**config.mk**
```make
export PLATFORM = ihp-sg13g2
export DESIGN_NAME = collision_scanner
export DESIGN_NICKNAME = d
export VERILOG_FILES = /design/src/rtl/collision_scanner_pkg.sv /design/src/rtl/collision_scanner_aabb.sv /design/src/rtl/collision_scanner.sv
export SDC_FILE = /design/constraint.sdc
export NUM_CORES = 1
export LEC_CHECK = 0
export ABC_AREA = 1
export BUFFER_PORTS_ARGS = -buffer_cell sg13g2_buf_2
export CAP_MARGIN = 25
export CORE_MARGIN = 22
export CORE_UTILIZATION = 55
export DETAILED_ROUTE_END_ITERATION = 16
export GPL_TIMING_DRIVEN = 1
export PLACE_DENSITY = 0.77
export SYNTH_ARGS = -nofsm -noshare
export SYNTH_HDL_FRONTEND = slang
export SYNTH_SLANG_ARGS = --single-unit
export TNS_END_PERCENT = 10
```
**constraint.sdc**
```tcl
create_clock -name clk -period 1.5 [get_ports clk]
set_input_delay 0.15 -clock clk [delete_from_list [all_inputs] [get_ports clk]]
set_output_delay 0.15 -clock clk [all_outputs]
set_load 0.02 [all_outputs]
```
**src/rtl/collision_scanner_pkg.sv**
```systemverilog
// collision_scanner_pkg: shared widths for the collision scanner and its comparator.
package collision_scanner_pkg;
    localparam int CS_POSITION_WIDTH = 8;
    localparam int CS_OBJ_ADDR_WIDTH = 3;
endpackage

```
**src/rtl/collision_scanner_aabb.sv**
```systemverilog
// aabb_collision: strict axis-aligned box overlap; touching edges and degenerate boxes never overlap.
module aabb_collision
    import collision_scanner_pkg::*;
#(
    parameter int W = CS_POSITION_WIDTH
) (
    input  logic [W-1:0] i_a_x1,
    input  logic [W-1:0] i_a_y1,
    input  logic [W-1:0] i_a_x2,
    input  logic [W-1:0] i_a_y2,
    input  logic [W-1:0] i_b_x1,
    input  logic [W-1:0] i_b_y1,
    input  logic [W-1:0] i_b_x2,
    input  logic [W-1:0] i_b_y2,
    output logic         o_overlap
);
    logic w_valid_boxes;
    assign w_valid_boxes = (i_a_x1 < i_a_x2) && (i_a_y1 < i_a_y2) && (i_b_x1 < i_b_x2) && (i_b_y1 < i_b_y2);
    assign o_overlap = w_valid_boxes && (i_a_x1 < i_b_x2) && (i_a_x2 > i_b_x1) && (i_a_y1 < i_b_y2) && (i_a_y2 > i_b_y1);
endmodule

```
**src/rtl/collision_scanner.sv**
```systemverilog
// collision_scanner: walks the object table once per start, testing every pair i<j for overlap
// and publishing a hit stream plus a double-buffered per-object collision mask.
module collision_scanner
    import collision_scanner_pkg::*;
#(
    parameter int NUM_OBJECTS    = 8,
    parameter int POSITION_WIDTH = CS_POSITION_WIDTH,
    parameter int ADDR_WIDTH     = CS_OBJ_ADDR_WIDTH
) (
    input  logic                      clk,
    input  logic                      reset_n,
    input  logic                      start,
    output logic [ADDR_WIDTH-1:0]     obj_addr,
    input  logic                      obj_active,
    input  logic [POSITION_WIDTH-1:0] obj_x1,
    input  logic [POSITION_WIDTH-1:0] obj_y1,
    input  logic [POSITION_WIDTH-1:0] obj_x2,
    input  logic [POSITION_WIDTH-1:0] obj_y2,
    output logic                      busy,
    output logic                      done,
    output logic                      hit_valid,
    output logic [ADDR_WIDTH-1:0]     hit_a,
    output logic [ADDR_WIDTH-1:0]     hit_b,
    output logic [NUM_OBJECTS-1:0]    collision_mask
);
    localparam logic [2:0] IDLE    = 3'd0;
    localparam logic [2:0] FETCH_I = 3'd1;
    localparam logic [2:0] LATCH_I = 3'd2;
    localparam logic [2:0] SCAN    = 3'd3;
    localparam logic [2:0] DONE    = 3'd4;
    localparam logic [ADDR_WIDTH-1:0] LAST   = ADDR_WIDTH'(NUM_OBJECTS - 1);
    localparam logic [ADDR_WIDTH-1:0] LAST_I = ADDR_WIDTH'(NUM_OBJECTS - 2);

    logic [2:0]                r_state;
    logic [ADDR_WIDTH-1:0]     r_i;
    logic [ADDR_WIDTH-1:0]     r_j;
    logic [POSITION_WIDTH-1:0] r_x1;
    logic [POSITION_WIDTH-1:0] r_y1;
    logic [POSITION_WIDTH-1:0] r_x2;
    logic [POSITION_WIDTH-1:0] r_y2;
    logic                      r_act_i;
    logic [NUM_OBJECTS-1:0]    r_work;
    logic [NUM_OBJECTS-1:0]    r_mask;
    logic                      r_hit_valid;
    logic [ADDR_WIDTH-1:0]     r_hit_a;
    logic [ADDR_WIDTH-1:0]     r_hit_b;
    logic                      w_overlap;
    logic                      w_hit;
    logic [NUM_OBJECTS-1:0]    w_work_next;

    aabb_collision #(.W(POSITION_WIDTH)) u_aabb (
        .i_a_x1(r_x1), .i_a_y1(r_y1), .i_a_x2(r_x2), .i_a_y2(r_y2),
        .i_b_x1(obj_x1), .i_b_y1(obj_y1), .i_b_x2(obj_x2), .i_b_y2(obj_y2),
        .o_overlap(w_overlap)
    );

    assign w_hit       = (r_state == SCAN) && w_overlap && r_act_i && obj_active;
    // The final pair's hit lands here so the published mask already contains it.
    assign w_work_next = w_hit ? (r_work | (NUM_OBJECTS'(1) << r_i) | (NUM_OBJECTS'(1) << r_j)) : r_work;

    always_comb begin
        obj_addr = (r_state == FETCH_I) ? r_i :
                   (r_state == LATCH_I) ? r_i + 1'b1 :
                   (r_state == SCAN && r_j != LAST) ? r_j + 1'b1 : '0;
    end

    always_ff @(posedge clk) begin
        if (!reset_n) begin
            r_state     <= IDLE;
            r_i         <= '0;
            r_j         <= '0;
            r_x1        <= '0;
            r_y1        <= '0;
            r_x2        <= '0;
            r_y2        <= '0;
            r_act_i     <= 1'b0;
            r_work      <= '0;
            r_mask      <= '0;
            r_hit_valid <= 1'b0;
            r_hit_a     <= '0;
            r_hit_b     <= '0;
        end else begin
            r_hit_valid <= w_hit;
            if (w_hit) begin
                r_hit_a <= r_i;
                r_hit_b <= r_j;
            end
            case (r_state)
                IDLE: if (start) begin
                    r_work  <= '0;
                    r_i     <= '0;
                    r_state <= (NUM_OBJECTS == 1) ? DONE : FETCH_I;
                    if (NUM_OBJECTS == 1) r_mask <= '0;
                end
                FETCH_I: r_state <= LATCH_I;
                LATCH_I: begin
                    r_x1    <= obj_x1;
                    r_y1    <= obj_y1;
                    r_x2    <= obj_x2;
                    r_y2    <= obj_y2;
                    r_act_i <= obj_active;
                    r_j     <= r_i + 1'b1;
                    r_state <= SCAN;
                end
                SCAN: begin
                    r_work <= w_work_next;
                    if (r_j == LAST) begin
                        if (r_i == LAST_I) begin
                            r_state <= DONE;
                            r_mask  <= w_work_next;
                        end else begin
                            r_i     <= r_i + 1'b1;
                            r_state <= FETCH_I;
                        end
                    end else begin
                        r_j <= r_j + 1'b1;
                    end
                end
                DONE:    r_state <= IDLE;
                default: r_state <= IDLE;
            endcase
        end
    end

    assign busy           = (r_state != IDLE);
    assign done           = (r_state == DONE);
    assign hit_valid      = r_hit_valid;
    assign hit_a          = r_hit_a;
    assign hit_b          = r_hit_b;
    assign collision_mask = r_mask;
endmodule

```
* Word level (Yosys, flattened, before mapping)
Cells that the tools add are included.
Widths: inputs -> output; s select.
** Cells by class
- Bitwise logic cells :: 2
- Reductions and logical operators :: 20
- $add $sub $neg :: 2
- Muxes and demuxes :: 16
- Shift-type cells :: 2
- Order comparisons :: 8
- Eq/ne operators :: 11
** Operators by type and width (count)
- $lt 8x8->1 :: 6
- $mux 3 :: 10
- $gt 8x8->1 :: 2
- $mux 8 :: 2
- $or 8x8->8 :: 2
- $pmux 8 s2 :: 1
- $shl 1x3->8 const A :: 2
- $pmux 3 s2 :: 2
- $pmux 3 s4 :: 1
- $logic_and 1x1->1 :: 11
- $eq 3x3->1 const B :: 3
- $add 3x1->3 const B :: 2
- $eq 3x2->1 const B :: 2
- $ne 2x2->1 const B :: 3
- $reduce_and 2->1 :: 3
- $reduce_and 4->1 :: 1
- $reduce_bool 2->1 :: 2
- $eq 3x1->1 const B :: 1
- $logic_not 3->1 :: 1
- $ne 3x3->1 const B :: 1
- $reduce_and 3->1 :: 1
- $reduce_bool 3->1 :: 1
- $ne 2x1->1 const B :: 1
** Storage, ports and cells
- Bits of input ports :: 36
- Word-level logic and storage cells :: 74
- Register bits :: 65
- Output and inout bits :: 20

* Longest topological paths before layout
Gate-level depths: netlist of run 1.
- Word-level depth :: 13
- Depth in mapped cells :: 15
- Mapped depth without buffers :: 15

* By module
From an unflattened synthesis of run 1, not the netlist that was laid out.
** Unflattened totals
- Cells, all modules :: 596
- Area, all modules :: 7536.3 um^2
** By module, submodules not included
- collision_scanner :: area each 5568.3 um^2, seq. area each 3184.3 um^2, times used 1, cells an instance 349
- aabb_collision :: area each 1967.9 um^2, seq. area each 0.0 um^2, times used 1, cells an instance 247

* Worst setup path before layout of run 1
OpenSTA, ideal clock, no wires.
- Path kind :: reg2reg
- From :: register r_state[1]
- To :: register r_hit_a[2] (netlist: hit_a[2])
- Slack :: 203 ps
- Period minus slack after synthesis :: 1297 ps
- Library setup time :: 128 ps
- Required time :: 1372 ps
- Path buffers :: 2
- Data arrival time :: 1170 ps
- Stages on the path, launching flop included :: 15
- Cells stage by stage :: dfrbpq_1 nand3_1 buf_4 nor2_2 nand2b_2 nor2b_2 nor2b_2 nand2_1 nor2b_2 nand3_1 buf_4 nor2_2 inv_4 nor2_2 nor3_2
** Between the ends
- Word-level cells in the longest chain between the ends :: 4
** RTL lines
- start, declared :: line collision_scanner.sv:34 : logic [2:0] r_state;
- start signal, assigned :: line collision_scanner.sv:92 : r_state <= (NUM_OBJECTS == 1) ? DONE : FETCH_I;
- $eq 3x2->1 :: line collision_scanner.sv:57 : assign w_hit = (r_state == SCAN) && w_overlap && r_act_i && obj_active;
- $logic_and 1x1->1 (3 in series) :: line collision_scanner.sv:57
- end signal, assigned :: line collision_scanner.sv:85 : r_hit_a <= r_i;
- end, declared :: line collision_scanner.sv:45 : logic [ADDR_WIDTH-1:0] r_hit_a;
No other way between the ends.
A chain may end at the register's enable or synchronous reset.

* Final worst setup path of run 1
- From :: register r_state[2]
- To :: register r_mask[6] (netlist: collision_mask[6])
** Between the ends
- Word-level cells in the longest chain between the ends :: 5
- Elaborated cells between the ends (all ways) :: 6
- Those cells by class :: eq/ne (1); mux (1); reduce/logical (4)
** RTL lines
- $eq 3x2->1 (*) :: line collision_scanner.sv:57, collision_scanner.sv:88
- $logic_and 1x1->1 (3 in series) :: line collision_scanner.sv:57
- $mux 8 :: line collision_scanner.sv:59 : assign w_work_next = w_hit ? (r_work | (NUM_OBJECTS'(1) << r_i) | (NUM_OBJECTS'(1) << r_j)) : r_work;
- end signal, assigned :: line collision_scanner.sv:110 : r_mask <= w_work_next;
- end, declared :: line collision_scanner.sv:43 : logic [NUM_OBJECTS-1:0] r_mask;
Mark *: on every way between the ends. The rest lies on a longest branch, timed or not.

==> results of run 1 <==
## worst max-delay path: stages (launching register included)
cell and delay (ns):
sg13g2_dfrbpq_2 0.19, sg13g2_inv_2 0.03, sg13g2_nand3_1 0.15, sg13g2_nor2_2 0.09
sg13g2_nand2b_2 0.05, sg13g2_nor2b_2 0.04, sg13g2_nor2b_2 0.10, sg13g2_nand2_2 0.05
sg13g2_nor2b_2 0.05, sg13g2_nand3_1 0.10, sg13g2_buf_4 0.12, sg13g2_buf_1 0.08
sg13g2_nor3_1 0.15, sg13g2_nor3_1 0.10, sg13g2_nor2b_1 0.05
## timing repair
item / in CTS / in global routing
resized for setup: 6 / 22
setup buffers: 0 / 11
pin swaps: 3 / 10
setup endpoints to repair: 14 / 25
cloned: 0 / 0
## layout make-up
type	instances	area share (%)
inverters	91	5.63
multi-input cells	408	39.7
repair buffers	99	9.49
tie cells	65	5.14
clock buffers	17	4.27
flip-flops and latches	65	34.8
clock inverters	15	0.889
## flip-flops by register name (all words and copies together) (netlist names)
register	count
r_i	3
hit_valid	1
r_work	8
r_x1	8
r_x2	8
r_state	3
r_y1	8
hit_a	3
collision_mask	8
hit_b	3
r_y2	8
r_j	3
r_act_i	1
## cell families after synthesis
logic type / count (synthesis) / synth area share [%]
and+or+nand+nor: 249 / 27.4
AOI/OAI and AO/OA: 153 / 19.3
other: 1 / 0.0973
xor gates and xnor gates: 6 / 1.17
buffers and inverters: 113 / 9.34
DFF: 65 / 42.7
## per-stage QoR
stage | hold WS (ns) | instances | setup TNS (ns)
final | 0.0356 | 760 | 0
after global routing | 0.0179 | 760 | -0.491
after CTS | 0.0218 | 750 | -0.148
after detailed placement | 0.286 | 718 | -0.135
after global placement | 0.282 | 718 | 0
after floorplan | 0.267 | 651 | 0
## power breakdown
group	internal [W]	switching, W
sequential	0.00252	0.0000647
clock	0.000834	0.000540
combinational	0.000225	0.000405
total	0.00358	0.00101
## per-layer routing
metal | track usage [%] | vias up | part of all wire, %
Metal5 | 0 | - | 0.073
Metal1 | - | 2223 | -
Metal3 | 11.0 | 143 | 38
Metal4 | 0.159 | 3 | 4.6
Metal2 | 22.3 | 1807 | 57
## worst max-delay path by stage
| stage | slack, ns | to | cells after the start |
|---|---|---|---|
| 6_report | 0.02 | collision_mask[6]$_SDFFE_PN0P_ | 14 |
| 5_1_grt | -0.10 | collision_mask[6]$_SDFFE_PN0P_ | 14 |
| 4_1_cts | -0.04 | collision_mask[0]$_SDFFE_PN0P_ | 14 |
| 3_5_place_dp | -0.04 | collision_mask[0]$_SDFFE_PN0P_ | 13 |
| 3_3_place_gp | 0.01 | collision_mask[1]$_SDFFE_PN0P_ | 14 |
| 2_1_floorplan | 0.20 | hit_a[2]$_SDFFE_PN0P_ | 14 |
## cells in the final DEF (no fill, tap or decap)
| cell | Yosys | routed |
|---|---|---|
| sg13g2_nor2b_2 | 3 | 3 |
| sg13g2_dfrbpq_1 | 65 | 57 |
| sg13g2_dfrbpq_2 | 0 | 8 |
| sg13g2_tiehi | 1 | 65 |
| sg13g2_xnor2_1 | 6 | 6 |
| sg13g2_nand3b_1 | 1 | 1 |
| sg13g2_nor2_1 | 78 | 74 |
| sg13g2_inv_1 | 83 | 98 |
| sg13g2_and2_1 | 1 | 1 |
| sg13g2_a22oi_1 | 31 | 31 |
| sg13g2_o21ai_1 | 54 | 54 |
| sg13g2_nor2_2 | 11 | 15 |
| sg13g2_buf_1 | 17 | 37 |
| sg13g2_or2_1 | 1 | 1 |
| sg13g2_inv_4 | 2 | 2 |
| sg13g2_nand2b_1 | 2 | 2 |
| sg13g2_nand3_1 | 12 | 12 |
| sg13g2_buf_2 | 3 | 58 |
| sg13g2_inv_2 | 6 | 6 |
| sg13g2_a21oi_1 | 68 | 68 |
| sg13g2_nor2b_1 | 19 | 19 |
| sg13g2_buf_8 | 0 | 18 |
| sg13g2_nor3_1 | 22 | 14 |
| sg13g2_nor3_2 | 6 | 14 |
| sg13g2_nand2_1 | 90 | 89 |
| sg13g2_buf_4 | 2 | 3 |
| sg13g2_nand2b_2 | 1 | 1 |
| sg13g2_nand2_2 | 2 | 3 |
==> implementation parameters, run 1 <==
Parameter                              Value

Worst setup path
  Path type of the worst setup path    flop to flop
  Startpoint of the worst-slack reg-to-reg timing path    r_state[2]$_SDFFE_PN0P_
  Largest fanout of any net on the critical path    5
  Setup crit end kind    flop
  End of the worst register-to-register path    collision_mask[6]$_SDFFE_PN0P_
  Required arrival time at the worst endpoint    ~1.7 ns
  Critical Path AT    1.70 ns
  Type of origin of the critical path    flop
  Worst setup startpoint    r_state[2]$_SDFFE_PN0P_
  Setup slack of the most critical reg-to-reg path    0.02 ns
  Reg2Reg Depth    14

STA
  Maximum achievable frequency    between 600 and 700 MHz
  Pins over their fanout limit    1
  Max transition margin    between 90% and 100%
  RSZ-0062 raised after global routing    true
  Post-route setup slack    approximately 0.016 ns
  Actual slew at the worst max-slew pin    between 0.2 and 0.25 ns
  Final number of hold-violating endpoints    0
  Final critical delay including setup and external delays    around 1.5 ns
  Fin crit share    a little over nine tenths
  Worst clock skew    ~0.0054 ns
  Total setup violations reported at the end of the flow    0
  Pins over their slew limit    0

Global routing
  Largest net degree at the start of global routing    17
  Global-route congestion overflow total    0
  Number of global-route vias before repair    3,985
  Antenna violations before repair    0
  GRT Util Overall    between 8 and 9%
  Global-route wire length before repair    between 20 and 25 mm

Place
  Detail Placement HPWL    approximately 12 mm
  Global placer's final weighted congestion    around 0.50
  Placed instance area    ~0.0085 sq mm
  Buffers added on ports    55
  Pre-CTS WS    -0.0383 ns

Drt
  Final routed wirelength across all metal layers    15.1 mm
  Routed wire length per instance    between 15 and 20 um
  Count of TritonRoute iterations in the first routing pass    4
  Sum of Metal4 wire segment lengths after detailed routing    ~700 um
  Remaining number of nets flagged by the antenna check after routing    0
  Iter 0 DRT Violations    roughly 260
  Count of vias placed by the detailed router    ~4,200
  Sum of Metal3 wire segment lengths after detailed routing    between 5 and 6 mm
  Drt drc    0
  Average vias per placed instance    between 5 and 6
  Metal2 Routed Length    between 8 and 9 mm

Clock tree
  H-Tree Depth    4
  Hold Buf Count CTS    0
  Total number of clock tree sinks    65
  Total clock buffers created by CTS    17
  Clock insertion delay at the later pin of the skew report    roughly 0.34 ns
  Clock transition time at the flip-flop clock pins of the worst setup and hold paths    0.03 ns
  Clock root buffer master    sg13g2_buf_4
  CTS tree    done
  Maximum buffer depth of the clock tree    2

Min path
  Number of stages on the worst hold path    3
  Hold EP    r_y2[0]$_SDFFE_PN0P_
  HP Start    obj_y2[0]
  Path type of the worst min-delay path    input port to flop

Floorplanning
  Overall die height    roughly 160 um
  Die Outline Area    approximately 0.026 sq mm
  Number of tap instances    0
  Core Area    about 0.013 sq mm
  Site row count    30
  Effective utilization at floorplan    a little under three fifths
  # IOs    56
  Overall die width    around 160 um

Logic synthesis
  Count of state elements after synthesis    65
  Most frequent cell after synthesis    sg13g2_nand2_1
  Synthesized instance count    a little under 600
  Commonest register cell after synthesis    sg13g2_dfrbpq_1
  Fraction of post-synthesis cell area in the top cell type by area    between 40% and 50%
  Distinct cell type count after synthesis    26
  Number of warnings printed during yosys synthesis    1
  Largest area contributor in the netlist    sg13g2_dfrbpq_1
  Synth top area cells    sg13g2_dfrbpq_1 43%, sg13g2_nand2_1 8.8%, sg13g2_a21oi_1 8.3%
  Mapped Area    between 0.007 and 0.008 sq mm
  Synth Area per Inst    approximately 13 sq um
  List of most frequent post-synthesis cells    90 x sg13g2_nand2_1, 83 x sg13g2_inv_1, 78 x sg13g2_nor2_1
  Sequential share of the synthesized area    between 40% and 50%

Run status
  Outcome    finished with violations
  Violations in the final reports    max-fanout violations

Cells and area
  Area Overhead vs Synth    23.1%
  Post-route core utilization    69.7%
  Storage cell area    ~0.0032 sq mm
  Final instance area    a little over 0.009 sq mm
  Number of antenna cells inserted    0
  Fraction of layout instances using a drive strength above 1    about 17%
  Multi-input combinational cell area    between 0.003 and 0.004 sq mm
  Net count reported at finish    between 700 and 800
  Layout fillers    approximately 710

Flow run
  Number of maximum-capacitance constraint violations    0

Pwr
  Pwr Density    500 mW/mm^2
  Total power of the final layout    around 0.0046 W
  Maximum vdd drop    between 0.01 and 0.015 V
  Leak    around 290 nW
Note: power is estimated with default switching activity, not from simulation.
==> inputs of run 2 (changes only) <==
--- a/config.mk
+++ b/config.mk
@@ -6,7 +6,7 @@
 export NUM_CORES = 1
 export LEC_CHECK = 0
 export ABC_AREA = 1
-export BUFFER_PORTS_ARGS = -buffer_cell sg13g2_buf_2
+export BUFFER_PORTS_ARGS = -buffer_cell sg13g2_buf_4
 export CAP_MARGIN = 25
 export CORE_MARGIN = 22
 export CORE_UTILIZATION = 55
==> implementation parameters, run 2 (synthesized netlist as in run 1, its figures left out) <==
Parameter                              Value

Global routing
  Antenna violations before repair    0 (unchanged)
  Global-route wire length before repair    23.6 mm (-1.1%)
  Global-route congestion overflow total    0 (unchanged)
  Largest net degree at the start of global routing    17 (unchanged)
  Number of global-route vias before repair    3,969 (-0.40%)
  GRT Util Overall    7.86% (-0.18 points)

Pwr
  Leak    281 nW (-1.8%)
  Maximum vdd drop    0.00519 V (-53%)
  Pwr Density    487 mW/mm^2 (-2.7%)

Drt
  Count of vias placed by the detailed router    4,102 (-1.8%)
  Top layer used by detailed routing    Metal4
  Sum of Metal4 wire segment lengths after detailed routing    394 um (-43%)
  Metal2 Routed Length    8.59 mm (-0.46%)
  Average vias per placed instance    5.43 (-1.1%)
  Sum of Metal3 wire segment lengths after detailed routing    5.54 mm (-3.3%)
  Final routed wirelength across all metal layers    14.5 mm (-3.6%)
  Drt drc    0 (unchanged)
  Routed wire length per instance    19.2 um (-2.9%)
  Count of TritonRoute iterations in the first routing pass    4 (unchanged)
  Remaining number of nets flagged by the antenna check after routing    0 (unchanged)
  Iter 0 DRT Violations    209 (-19%)

Worst setup path
  Reg2Reg Depth    15 (+1)
  Required arrival time at the worst endpoint    1.70 ns (-0.02 ns)
  Critical Path AT    1.67 ns (-0.03 ns)
  Cell family with the largest share of critical-path delay    simple AND/OR/NAND/NOR gates
  Setup crit end kind    flop
  Library cell contributing the largest single delay on the critical path    sg13g2_dfrbpq_2
  Path type of the worst setup path    flop to flop
  Ordered cell list for the critical path    inv_2 -> nand3_1 -> buf_1 -> nor2_2 -> nand2b_2 -> nor2b_2 -> nor2b_2 -> nand2_2 -> nor2b_2 -> nand3_1 -> buf_4 -> buf_8 -> nor3_2 -> nor3_2 -> nor2b_1
  Setup slack of the most critical reg-to-reg path    0.03 ns (about the same)
  Type of origin of the critical path    flop
  Largest fanout of any net on the critical path    4 (-1)
  Bufs and invs on worst path    4 (+1)
  Total number of cells along the worst setup path    15 (+1)
  Critical path's most frequent cell    sg13g2_nor2b_2
  Delay of the slowest cell on the worst path    0.19 ns (about the same)

STA
  Max transition margin    90.1% (-1.0 points)
  Final critical delay including setup and external delays    1.47 ns (-0.0114 ns)
  Final setup TNS    0 ns (unchanged)
  Final number of hold-violating endpoints    0 (unchanged)
  RSZ-0062 raised after global routing    true
  Total setup violations reported at the end of the flow    0 (unchanged)
  Pins over their fanout limit    1 (unchanged)
  Maximum achievable frequency    679 MHz (+0.77%)
  Worst clock skew    0.00356 ns (-0.00185 ns)
  Actual slew at the worst max-slew pin    0.248 ns (+0.0257 ns)
  Pins over their slew limit    0 (unchanged)
  Worst hold-check slack    0.0324 ns (-0.00314 ns)
  Fin crit share    98.2% (-0.76 points)

Cells and area
  Most frequent standard cell in the layout excluding fill and tap cells    sg13g2_inv_1
  Number of antenna cells inserted    0 (unchanged)
  Fraction of layout instances using a drive strength above 1    17.0% (-0.28 points)
  Area Overhead vs Synth    26.8%
  Net count reported at finish    778 (-0.64%)
  Commonest non-fill, non-tap cells in the layout    98 x sg13g2_inv_1, 88 x sg13g2_nand2_1, 74 x sg13g2_nor2_1, 68 x sg13g2_a21oi_1, 65 x sg13g2_tiehi

Clock tree
  Total clock buffers created by CTS    17 (unchanged)
  Clock insertion delay at the later pin of the skew report    0.33 ns (about the same)
  CTS tree    done
  Total number of clock tree sinks    65 (unchanged)
  Maximum buffer depth of the clock tree    2 (unchanged)
  Clock root buffer master    sg13g2_buf_4
  Clock transition time at the flip-flop clock pins of the worst setup and hold paths    0.03 ns (about the same)
  H-Tree Depth    4 (unchanged)

Min path
  Number of stages on the worst hold path    3 (unchanged)
  Path type of the worst min-delay path    input port to flop

Floorplanning
  Core Area    0.0132 sq mm (unchanged)
  # IOs    56 (unchanged)
  Die Outline Area    0.0258 sq mm (unchanged)
  Site row count    30 (unchanged)
  Overall die height    160 um (unchanged)
  Overall die width    160 um (unchanged)
  Number of tap instances    0 (unchanged)
  Effective utilization at floorplan    56.6% (unchanged)

Place
  Detail Placement HPWL    11.6 mm (-1.9%)
  Global placer's final weighted congestion    0.498 (+0.67%)
  Buffers added on ports    55 (unchanged)

Run status
  Violations in the final reports    max-fanout violations
  Outcome    finished with violations

Flow run
  Number of maximum-capacitance constraint violations    0 (unchanged)
==> run 2: cell count changes in the layout (fill, tap and decap cells not counted), sizes merged <==
cell         delta
buf             -6
dlygate4sd3     +1
==> run 2: metrics by stage <==
| stage | util [%] | instance area [sq um] | setup WS [ns] | cells | total power [W] |
|---|---|---|---|---|---|
| 2_1_floorplan | - | 7930 | 0.203 | 651 | 0.00302 |
| 3_3_place_gp | 66.7 | 8790 | 0.00192 | 717 | 0.00322 |
| 3_5_place_dp | 66.7 | 8790 | -0.0696 | 717 | 0.00324 |
| 4_1_cts | 71.1 | 9360 | 0.000437 | 752 | 0.00462 |
| 5_1_grt | 71.8 | 9460 | -0.0796 | 755 | 0.00479 |
| 6_report | 71.8 | 9460 | 0.0272 | 755 | 0.00460 |
==> run 2: area by class of cell <==
type / instances / area, sq um
clock buffer: 17 / 392
clock inverter: 15 / 81.6
fill: 665 / 3720
inverter: 91 / 524
multi-input combinational: 408 / 3650
sequential: 65 / 3190
tie: 65 / 472
timing repair buffer: 94 / 1140
==> run 2: path summary, 6_finish.rpt <==
check	start	end
setup / recovery	r_state[2]$_SDFFE_PN0P_	collision_mask[2]$_SDFFE_PN0P_
hold / removal	obj_x2[3]	r_x2[3]$_SDFFE_PN0P_
setup reg to reg	r_state[2]$_SDFFE_PN0P_	collision_mask[2]$_SDFFE_PN0P_
hold reg to reg	r_act_i$_SDFFE_PN0P_	r_act_i$_SDFFE_PN0P_
==> run 2: where the power goes <==
group	internal [W]	switching (W)
logic	0.000251	0.000405
clock network	0.000832	0.000531
registers	0.00252	0.0000625
==> run 2: repair_timing <==
| action | 4_1_cts | 5_1_grt |
|---|---|---|
| setup buffers | 2 | 3 |
| hold buffers | 1 | 0 |
| hold endpoints to repair | 3 | 0 |
| gates resized for setup | 12 | 12 |
| gates cloned | 0 | 0 |
| pin swaps | 1 | 10 |
| setup endpoints to repair | 22 | 25 |
==> run 2: per-layer routing <==
| layer | track usage [%] | vias to the layer above |
|---|---|---|
| Metal1 | - | 2212 |
| Metal2 | 22.0 | 1808 |
| Metal3 | 10.8 | 82 |
| Metal4 | 0 | 0 |
| Metal5 | 0 | - |
==> run 2: worst min-delay path: cells and delay by family <==
kind,cells,cell delay [ns]
AOI/OAI and AO/OA,2,0.12
buffers and inverters,1,0.06
